$ cat config.mk
export PLATFORM = asap7
export DESIGN_NAME = parity_arbiter
export DESIGN_NICKNAME = d
export VERILOG_FILES = /design/src/rtl/parity_pkg.sv /design/src/rtl/parity_generator.sv /design/src/rtl/parity_arbiter.sv
export SDC_FILE = /design/constraint.sdc
export NUM_CORES = 1
export LEC_CHECK = 0
export ABC_AREA = 1
export BUFFER_PORTS_ARGS = -buffer_cell BUFx2_ASAP7_75t_R
export CELL_PAD_IN_SITES_DETAIL_PLACEMENT = 1
export CELL_PAD_IN_SITES_GLOBAL_PLACEMENT = 2
export CORE_ASPECT_RATIO = 0.6
export CORE_MARGIN = 1.5
export CORE_UTILIZATION = 32
export CORNER = TC
export DETAILED_ROUTE_END_ITERATION = 12
export HOLD_SLACK_MARGIN = 2.0
export PLACE_DENSITY_LB_ADDON = 0.2
export SLEW_MARGIN = 20
export SYNTH_ARGS = -nofsm -noshare
export SYNTH_HDL_FRONTEND = slang
export SYNTH_HIERARCHICAL = 1
export SYNTH_MINIMUM_KEEP_SIZE = 0
export SYNTH_SLANG_ARGS = --single-unit
$ cat constraint.sdc
# times in ps, capacitances in fF
create_clock -name clk -period 680 [get_ports clk]
set_clock_uncertainty 15 [all_clocks]
set_input_delay 204 -clock clk [delete_from_list [all_inputs] [get_ports clk]]
set_output_delay 204 -clock clk [all_outputs]
set_load 1 [all_outputs]
$ cat src/rtl/parity_pkg.sv
// Shared types and constants for the parity arbiter slice.
package parity_pkg;
  localparam int PARITY_W = 16;

  typedef enum logic [1:0] {
    IDLE = 2'd0,
    CALC = 2'd1,
    RESP = 2'd2
  } arb_state_t;
endpackage

$ cat src/rtl/parity_generator.sv
// Single shared parity datapath: even parity (XOR reduction) of one word.
module parity_generator
  import parity_pkg::*;
(
  input  logic [PARITY_W-1:0] data,
  output logic                parity
);
  assign parity = ^data;
endmodule

$ cat src/rtl/parity_arbiter.sv
// Round-robin arbiter sharing one parity_generator between N requesters.
// Optional per-requester saturating grant counters under PARITY_ARB_STATS_EN.
module parity_arbiter
  import parity_pkg::*;
#(
  parameter int N   = 4,
  parameter int W   = PARITY_W,
  parameter int IDW = $clog2(N)
) (
  input  logic           clk,
  input  logic           rst,
  input  logic [N-1:0]   req_valid,
  input  logic [N*W-1:0] req_data,
  output logic [N-1:0]   req_ready,
  output logic           rsp_valid,
  output logic [IDW-1:0] rsp_id,
  output logic           rsp_parity,
  input  logic           rsp_ready
`ifdef PARITY_ARB_STATS_EN
  ,
  output logic [N*8-1:0] grant_cnt
`endif
);

  arb_state_t     state_q, state_d;
  logic [IDW-1:0] ptr_q, id_q, grant;
  logic [W-1:0]   data_q;
  logic           par_q, par_w, any, accept;

  // First set bit at or above p, wrapping modulo N.
  function automatic logic [IDW-1:0] rr_pick(input logic [N-1:0] v, input logic [IDW-1:0] p);
    logic [IDW-1:0] g;
    g = p;
    for (int k = N-1; k >= 0; k--) begin
      int j;
      j = (int'(p) + k) % N;
      if (v[j]) g = IDW'(j);
    end
    return g;
  endfunction

  assign any    = |req_valid;
  assign grant  = rr_pick(req_valid, ptr_q);
  assign accept = (state_q == IDLE) && any && !rst;

  parity_generator u_par (
    .data   (data_q),
    .parity (par_w)
  );

  always_ff @(posedge clk) begin
    if (rst) state_q <= IDLE;
    else     state_q <= state_d;
  end

  always_comb begin
    state_d = state_q;
    case (state_q)
      IDLE:    if (any) state_d = CALC;
      CALC:    state_d = RESP;
      RESP:    if (rsp_ready) state_d = IDLE;
      default: state_d = IDLE;
    endcase
  end

  // Outputs are forced quiet while rst is high so a reset cycle never accepts or responds.
  always_comb begin
    for (int i = 0; i < N; i++) req_ready[i] = accept && (int'(grant) == i);
    rsp_valid  = (state_q == RESP) && !rst;
    rsp_id     = rst ? '0 : id_q;
    rsp_parity = !rst && par_q;
  end

  always_ff @(posedge clk) begin
    if (rst) begin
      ptr_q  <= '0;
      data_q <= '0;
      id_q   <= '0;
      par_q  <= 1'b0;
    end else begin
      if (accept) begin
        data_q <= req_data[grant*W +: W];
        id_q   <= grant;
      end
      if (state_q == CALC) par_q <= par_w;
      if (state_q == RESP && rsp_ready)
        ptr_q <= (id_q == IDW'(N-1)) ? '0 : id_q + 1'b1;
    end
  end

`ifdef PARITY_ARB_STATS_EN
  for (genvar i = 0; i < N; i++) begin : g_cnt
    logic [7:0] cnt_q;
    always_ff @(posedge clk) begin
      if (rst)                               cnt_q <= '0;
      else if (req_ready[i] && cnt_q != 8'hFF) cnt_q <= cnt_q + 8'd1;
    end
    assign grant_cnt[i*8 +: 8] = cnt_q;
  end
`endif

endmodule
## Word-level counts from Yosys, hierarchy flattened

Index checks and enable logic that the tools add are counted.

- Flip-flop bits (word level): 23
- Word-level logic and storage cells: 63

- Add/subtract/negate cells: 4
- Mux-type cells: 20
- Bitwise logic cells: 3
- Shift-type cells: 1
- Reductions and logical operators: 18
- Magnitude comparators: 4
- Equal/unequal tests: 8

Operators by type and width:

| cell | number |
|---|---|
| indexed part select 64 x 7 -> 16 bit | 1 |
| two-way mux 2 bit | 8 |
| parity 16 bit | 1 |
| less-than comparator 3 x 4 -> 1 bit, second input constant | 3 |
| logical AND 1 bit | 9 |
| binary-select mux 1 bit (select 2 bit) | 4 |
| == test 2 bit, second input constant | 4 |
| two-way mux 1 bit | 7 |
| case mux 2 bit (3 select lines) | 1 |
| OR reduction 2 bit | 3 |
| adder 2 x 1 -> 2 bit, second input constant | 2 |
| adder 2 bit, second input constant | 2 |
| == test 2 x 1 -> 1 bit, second input constant | 2 |
| zero test 2 bit | 2 |
| inequality test 2 bit, second input constant | 2 |
| OR reduction 4 bit | 1 |
| bitwise AND 1 bit, first input constant | 3 |
| less-than comparator 2 x 3 -> 1 bit, second input constant | 1 |
| AND reduction 2 bit | 1 |
| zero test 1 bit | 1 |

## Logic depth before layout (Yosys ltp)

Gate-level depths: netlist of run 1.

- Depth in word-level cells: 12
- Gate-level depth with buffers: 13
- Gate-level depth less buffers: 12

## Modules after synthesis

The synthesis of run 1 kept the hierarchy.

Modules (own cells, without submodules):

| module | area each (sq um) | times used | cells an instance | seq. area each (sq um) |
|---|---|---|---|---|
| parity_arbiter | 31.085 | 1 | 287 | 6.707 |
| parity_generator | 2.552 | 1 | 15 | 0.000 |

## Worst setup path after synthesis of run 1

OpenSTA, ideal clock, no wires.

- Path type: input port to output port
- From: in req_valid[0]
- To: out req_ready[3]
- Buffers on the path: 1
- Data arrival time: 421.2 ps
- Path slack: 39.8 ps
- Data required time: 461.0 ps
- Stages on the path: 11
- Path through: INVx1 > NOR2x1 > OAI21x1 > NAND2x1 > INVx1 > OAI21x1 > AOI21x1 > NOR2x2 > BUFx3 > NAND2x1 > NOR2x1

- Word-level cells in the longest chain between the ends: 9
- Elaborated cells between the ends (all ways): 20
- Those cells by class: eq/ne (1); mux (15); reduce/logical (4)

Ends and longest elaborated chain:

| element | RTL line | RTL |
|---|---|---|
| from (decl) | parity_arbiter.sv:12 | `input logic [N-1:0] req_valid,` |
| binary-select mux 1 bit (select 2 bit) | parity_arbiter.sv:37 | `if (v[j]) g = IDW'(j);` |
| two-way mux 1 bit (implied by the code) (2 in series) | parity_arbiter.sv:37 |  |
| two-way mux 2 bit (4 in series) | parity_arbiter.sv:37 |  |
| == test 2 x 1 -> 1 bit | parity_arbiter.sv:68 | `for (int i = 0; i < N; i++) req_ready[i] = accept && (int'(grant) == i);` |
| logical AND 1 bit * | parity_arbiter.sv:68 |  |
| to (decl) | parity_arbiter.sv:14 | `output logic [N-1:0] req_ready,` |

Mark *: on every way between the ends. The rest lies on a longest branch, timed or not. The select of a mux whose other input is x is not followed.

## Worst setup path after layout of run 1

- From: in req_valid[2]
- To: out req_ready[3]

Same word-level chain as after synthesis.

==> results of run 1 <==
state kept, by name, summed over array words and instances, names as in the netlist:
register / flops
ptr_q: 2
state_q: 2
id_q: 2
par_q: 1
data_q: 16
cell families (layout without fill, tap and decap cells):
group	count (synthesis)	in the layout	share of synthesized area, %
AO/OA/AOI/OAI	108	108	35.5
AND/OR/NAND/NOR	90	90	24.6
buffers and inverters	63	141	10.9
flip-flops	23	23	19.9
XOR/XNOR	18	18	9.06
through the flow:
step / worst slack [ps] / total power [mW]
after floorplan: 39.8 / 0.137
after CTS: 29.7 / 0.174
after detailed placement: 30.2 / 0.153
final: 30.9 / 0.172
after global placement: 36.2 / 0.152
after global routing: 13.8 / 0.180
routing by layer:
| metal | wire (um) | vias to the layer above |
|---|---|---|
| M1 | - | 1104 |
| M2 | 349 | 1381 |
| M3 | 330 | 110 |
| M4 | 59 | 55 |
| M5 | 57 | 0 |
| M6 | 0 | 0 |
| M7 | 0 | - |
worst reg2reg max path, stage delays in order (launching register included):
cell	delay [ps]
DFFHQNx1	51
BUFx3	34
INVx1	41
NAND2x1	24
NAND2x1	17
NAND2x1	12
AND2x2	29
INVx1	18
NOR3x1	27
NOR2x2	24
BUFx3	51
AND2x2	45
NOR2x1	13
NOR2x1	10
Yosys cell counts, drive strengths merged:
library cell	number	area, um^2
OR3	2	0.175
AO21	17	1.49
NOR2	44	3.97
XOR2	16	2.71
OAI21	51	5.95
NAND2	12	1.05
AND2	27	2.48
AND4	1	0.102
NOR3	2	0.321
BUF	16	1.56
AO22	1	0.131
AOI21	25	2.92
OA21	11	1.12
AND3	2	0.175
DFFHQN	23	6.71
INV	47	2.10
OA211	3	0.350
XNOR2	2	0.335
power by group:
| group | switching (mW) | internal [mW] | total, mW |
|---|---|---|---|
| clock network | 0.0125 | 0.00950 | 0.0220 |
| registers | 0.00270 | 0.0479 | 0.0506 |
| logic | 0.0533 | 0.0459 | 0.0993 |
| total | 0.0685 | 0.103 | 0.172 |
area by class of cell:
cell class                 instances  area share (%)
multi-input combinational        216            56.9
timing repair buffer              90            16.6
sequential                        23            16.4
inverter                          47            5.14
tap                               56            3.99
clock buffer                       4           0.927
final timing paths:
| path | slack, ps | to | from | cells past startpoint |
|---|---|---|---|---|
| worst max-delay path | 31 | req_ready[3] | req_valid[2] | 12 |
| worst min-delay path | 51 | data_q[6] | data_q[6] | 2 |
| worst max register to register | 260 | data_q[1] | ptr_q[0] | 13 |
| worst min register to register | 51 | data_q[6] | data_q[6] | 2 |
==> flow_metrics.env, run 1 <==
export IMPL_multi_input_area_um2=23.3
export IMPL_hold_viol=0
export IMPL_chipHeight_um=10.9
export IMPL_syn_inst=302
export IMPL_hold_path_class="register to register"
export IMPL_max_freq_ghz=1.54
export IMPL_post_cts_setup_buffers=0
export IMPL_grt_first_pass_wirelength_um=1300
export IMPL_pin_count=79
export IMPL_outcome="finished clean"
export IMPL_mostFrequentLayoutCells="BUFx2 (79), OAI21x1 (51), INVx1 (44)"
export IMPL_grtUsagem3_pct=9.42
export IMPL_period_share_pct=95.5
export IMPL_seqCellArea_um2=6.71
export IMPL_grt_max_degree=31
export IMPL_rows=28
export IMPL_cts_tree="built"
export IMPL_nets=452
export IMPL_synth_distinct_cells=26
export IMPL_power_density_nw_per_um2=4200
export IMPL_die_w_um=16.2
export IMPL_ys_ff_latch=23
export IMPL_routed_wl_um=798
export IMPL_cp_buffers_inverters=4
export IMPL_ys_warn_count=33
export IMPL_slew_limit_headroom_pct=54.5
export IMPL_place_gp_congestion=0.541
export IMPL_insertion_delay_ps=54
export IMPL_dp_hpwl_um=683
export IMPL_critPathMaxFanout=5
export IMPL_firstDrtPassIters=2
export IMPL_p_leak_nw=33.3
export IMPL_placed_cell_area_um2=40.5
export IMPL_post_route_min_period_ps=649
export IMPL_drc=0
export IMPL_setup_viol_count_final=0
export IMPL_tightest_slew_ps=146
export IMPL_synth_area_per_cell_um2=0.111
export IMPL_place_inst=432
export IMPL_slew_violations=0
export IMPL_n_fill_cell=701
export IMPL_antenna_cells=0
export IMPL_dr_first_iter_drc_count=48
export IMPL_path_clk_slew_ps=25
export IMPL_cts_sinks=23
export IMPL_critPathMaxStageDelay_ps=26
export IMPL_crit_chain="BUFx2 -> INVx1 -> NOR2x1 -> OAI21x1 -> NAND2x1 -> INVx1 -> OAI21x1 -> AOI21x1 -> NOR2x2 -> NAND2x1 -> NOR2x1 -> BUFx2"
export IMPL_cp_top_family="simple AND/OR/NAND/NOR gates"
export IMPL_grt_use_total_pct=5.59
export IMPL_root_buffer="BUFx4"
export IMPL_end_kind="primary output"
export IMPL_area_growth_pct=21.5
export IMPL_numPortBuffers=78
export IMPL_post_route_cells_drive_above_1_share_pct=38.7
export IMPL_syn_nets=373
export IMPL_final_common_cell="BUFx2"
export IMPL_critPathRequiredTime_ps=461
export IMPL_antenna_left=0
export IMPL_clk_path_buf_depth=2
export IMPL_die_area_um2=178
export IMPL_initial_core_util_pct=33.8
export IMPL_cp_arrival_ps=430
export IMPL_grt_pass1_vias=2651
export IMPL_wl_per_cell_um=1.83
export IMPL_grtUsagem2_pct=13.3
export IMPL_fin_tns_setup_ps=0
export IMPL_core_area_um2=99.6
export IMPL_utilization_pct=41.0
export IMPL_critPathKind="input pin to primary output"
export IMPL_cap_viol_max_count=0
export IMPL_yosysSeqAreaShare_pct=19.9
export IMPL_whs_ps=50.7
export IMPL_avgViaCountPerCell=6.08
export IMPL_cp_start_kind="input pin"
export IMPL_htreeDepth=1
export IMPL_use_m4_pct=2.36
export IMPL_routed_via_count=2650
export IMPL_synth_area_um2=33.6
export IMPL_rsz0062_at_grt="false"
export IMPL_grt_ovfl_total=0
export IMPL_design_area_um2=40.9
export IMPL_cts_resized=0
export IMPL_instances_no_fill=436
export IMPL_slowest_stage="NOR2x2"
export IMPL_top_usage_layer="M2"
export IMPL_hold_buffers=0
export IMPL_irDropWorstVdd_mv=1.04
export IMPL_cts_buffers=3
Power figures use the tool's default switching activity.
==> inputs of run 2 (changes only) <==
--- a/config.mk
+++ b/config.mk
@@ -15,6 +15,7 @@
 export CORNER = TC
 export DETAILED_ROUTE_END_ITERATION = 12
 export HOLD_SLACK_MARGIN = 2.0
+export MAX_ROUTING_LAYER = M5
 export PLACE_DENSITY_LB_ADDON = 0.2
 export SLEW_MARGIN = 20
 export SYNTH_ARGS = -nofsm -noshare
==> flow_metrics.env, run 2 (synthesized netlist as in run 1, its figures left out) <==
export IMPL_crit_chain="BUFx2 -> INVx1 -> NOR2x1 -> OAI21x1 -> NAND2x1 -> INVx1 -> OAI21x1 -> AOI21x1 -> NOR2x2 -> NAND2x1 -> NOR2x1 -> BUFx2"
export IMPL_slew_violations=0
export IMPL_fin_ws_ps=30.1
export IMPL_irDropWorstVdd_mv=1.33
export IMPL_grt_use_total_pct=7.32
export IMPL_numPortBuffers=78
export IMPL_cp_num_cells=12
export IMPL_chipHeight_um=10.9
export IMPL_die_area_um2=178
export IMPL_place_gp_congestion=0.563
export IMPL_area_growth_pct=21.5
export IMPL_dr_wl_m4_um=62
export IMPL_fin_tns_setup_ps=0
export IMPL_slowest_stage="NOR2x2"
export IMPL_setup_viol_count_final=0
export IMPL_cap_viol_max_count=0
export IMPL_hold_buffers=0
export IMPL_end_kind="primary output"
export IMPL_antenna_left=0
export IMPL_root_buffer="BUFx4"
export IMPL_critPathCapture="req_ready[3]"
export IMPL_avgViaCountPerCell=6.09
export IMPL_nets=452
export IMPL_initial_core_util_pct=33.8
export IMPL_largest_register="data_q"
export IMPL_period_share_pct=95.6
export IMPL_place_inst=432
export IMPL_placed_cell_area_um2=40.5
export IMPL_reg2reg_to="data_q[4]"
export IMPL_rsz0062_at_grt="false"
export IMPL_antenna_cells=0
export IMPL_ff2ff_path_depth=13
export IMPL_reg2reg_slack_ps=258
export IMPL_firstDrtPassIters=3
export IMPL_drc=0
export IMPL_final_common_cell="BUFx2"
export IMPL_routedLengthm2_um=347
export IMPL_dp_hpwl_um=681
export IMPL_die_w_um=16.2
export IMPL_cts_tree="built"
export IMPL_dr_first_iter_drc_count=62
export IMPL_critPathLaunch="req_valid[2]"
export IMPL_pin_count=79
export IMPL_cts_sinks=23
export IMPL_design_area_um2=40.9
export IMPL_largest_register_ffs=16
export IMPL_post_route_min_period_ps=650
export IMPL_critPathMaxStageDelay_ps=26
export IMPL_n_fill_cell=720
export IMPL_instances_no_fill=436
export IMPL_cts_resized=0
export IMPL_cp_start_kind="input pin"
export IMPL_mostFrequentLayoutCells="BUFx2 (79), OAI21x1 (51), INVx1 (44)"
export IMPL_clk_path_buf_depth=2
export IMPL_hold_path_class="register to register"
export IMPL_core_area_um2=99.6
export IMPL_cp_buffers_inverters=4
export IMPL_insertion_delay_ps=54
export IMPL_timing_rr_start="ptr_q[0]"
export IMPL_critPathRequiredTime_ps=461
export IMPL_grt_max_degree=31
export IMPL_critPathKind="input pin to primary output"
export IMPL_tightest_slew_ps=147
export IMPL_post_route_cells_drive_above_1_share_pct=38.7
export IMPL_routed_via_count=2654
export IMPL_rows=28
export IMPL_slew_limit_headroom_pct=53.9
export IMPL_wl_per_cell_um=1.82
export IMPL_htreeDepth=1
export IMPL_routed_wl_um=794
export IMPL_grt_first_pass_wirelength_um=1300
export IMPL_cts_buffers=3
export IMPL_finalPower_mw=0.172
export IMPL_path_clk_slew_ps=25
export IMPL_hold_viol=0
export IMPL_cp_arrival_ps=431
export IMPL_grt_ovfl_total=0
export IMPL_power_density_nw_per_um2=4200
export IMPL_cp_top_family="simple AND/OR/NAND/NOR gates"
export IMPL_max_freq_ghz=1.54
export IMPL_dr_wl_m3_um=318
export IMPL_p_leak_nw=33.3
export IMPL_outcome="finished clean"
export IMPL_critPathMaxFanout=5
export IMPL_dp_slack_ps=30.8
export IMPL_post_cts_setup_buffers=0
export IMPL_grt_pass1_vias=2709
-- run 2: cell counts in the layout (fill, tap and decap cells not counted) --
No cell type changed its count.
-- run 2: power breakdown --
part           switching (mW)  total [mW]  internal (mW)  leakage (nW)
clock                  0.0125      0.0220        0.00949         0.426
combinational          0.0533      0.0992         0.0459          27.6
sequential            0.00272      0.0506         0.0479          5.18
total                  0.0685       0.172          0.103          33.3
-- run 2: through the flow --
| step | hold WS [ps] | utilization (%) |
|---|---|---|
| after floorplan | 49.4 | - |
| after global placement | 51.5 | 40.7 |
| after detailed placement | 51.3 | 40.7 |
| after CTS | 51.2 | 41.0 |
| after global routing | 52.3 | 41.0 |
| final | 50.5 | 41.0 |
-- run 2: tightest hold or removal path, stage by stage, from the launching register on --
cell and delay [ps]:
DFFHQNx1 53, AO21x1 21, AOI21x1 8
-- run 2: per-layer routing --
metal | vias to the layer above | part of all wire (%) | track usage (%)
M6 | 0 | 0 | -
M3 | 108 | 40 | 9.11
M1 | 1102 | - | -
M7 | - | 0 | -
M2 | 1384 | 44 | 13.4
M5 | 0 | 8.3 | 2.90
M4 | 60 | 7.8 | 2.45
-- run 2: how the worst min path moves through the flow --
stage	from	to	slack, ps	cells after the start
after floorplan	data_q[0]	data_q[0]	49	2
after global placement	data_q[6]	data_q[6]	52	2
after detailed placement	data_q[6]	data_q[6]	51	2
after CTS	data_q[6]	data_q[6]	51	2
after global routing	data_q[6]	data_q[6]	52	2
final	data_q[6]	data_q[6]	51	2
-- run 2: layout make-up --
| type | count | area [um^2] | share of cell area (%) |
|---|---|---|---|
| repair buffers | 90 | 6.79 | 16.6 |
| well taps | 56 | 1.63 | 3.99 |
| flip-flops and latches | 23 | 6.71 | 16.4 |
| clock buffers | 4 | 0.379 | 0.927 |
| multi-input cells | 216 | 23.3 | 56.9 |
| inverters | 47 | 2.10 | 5.14 |
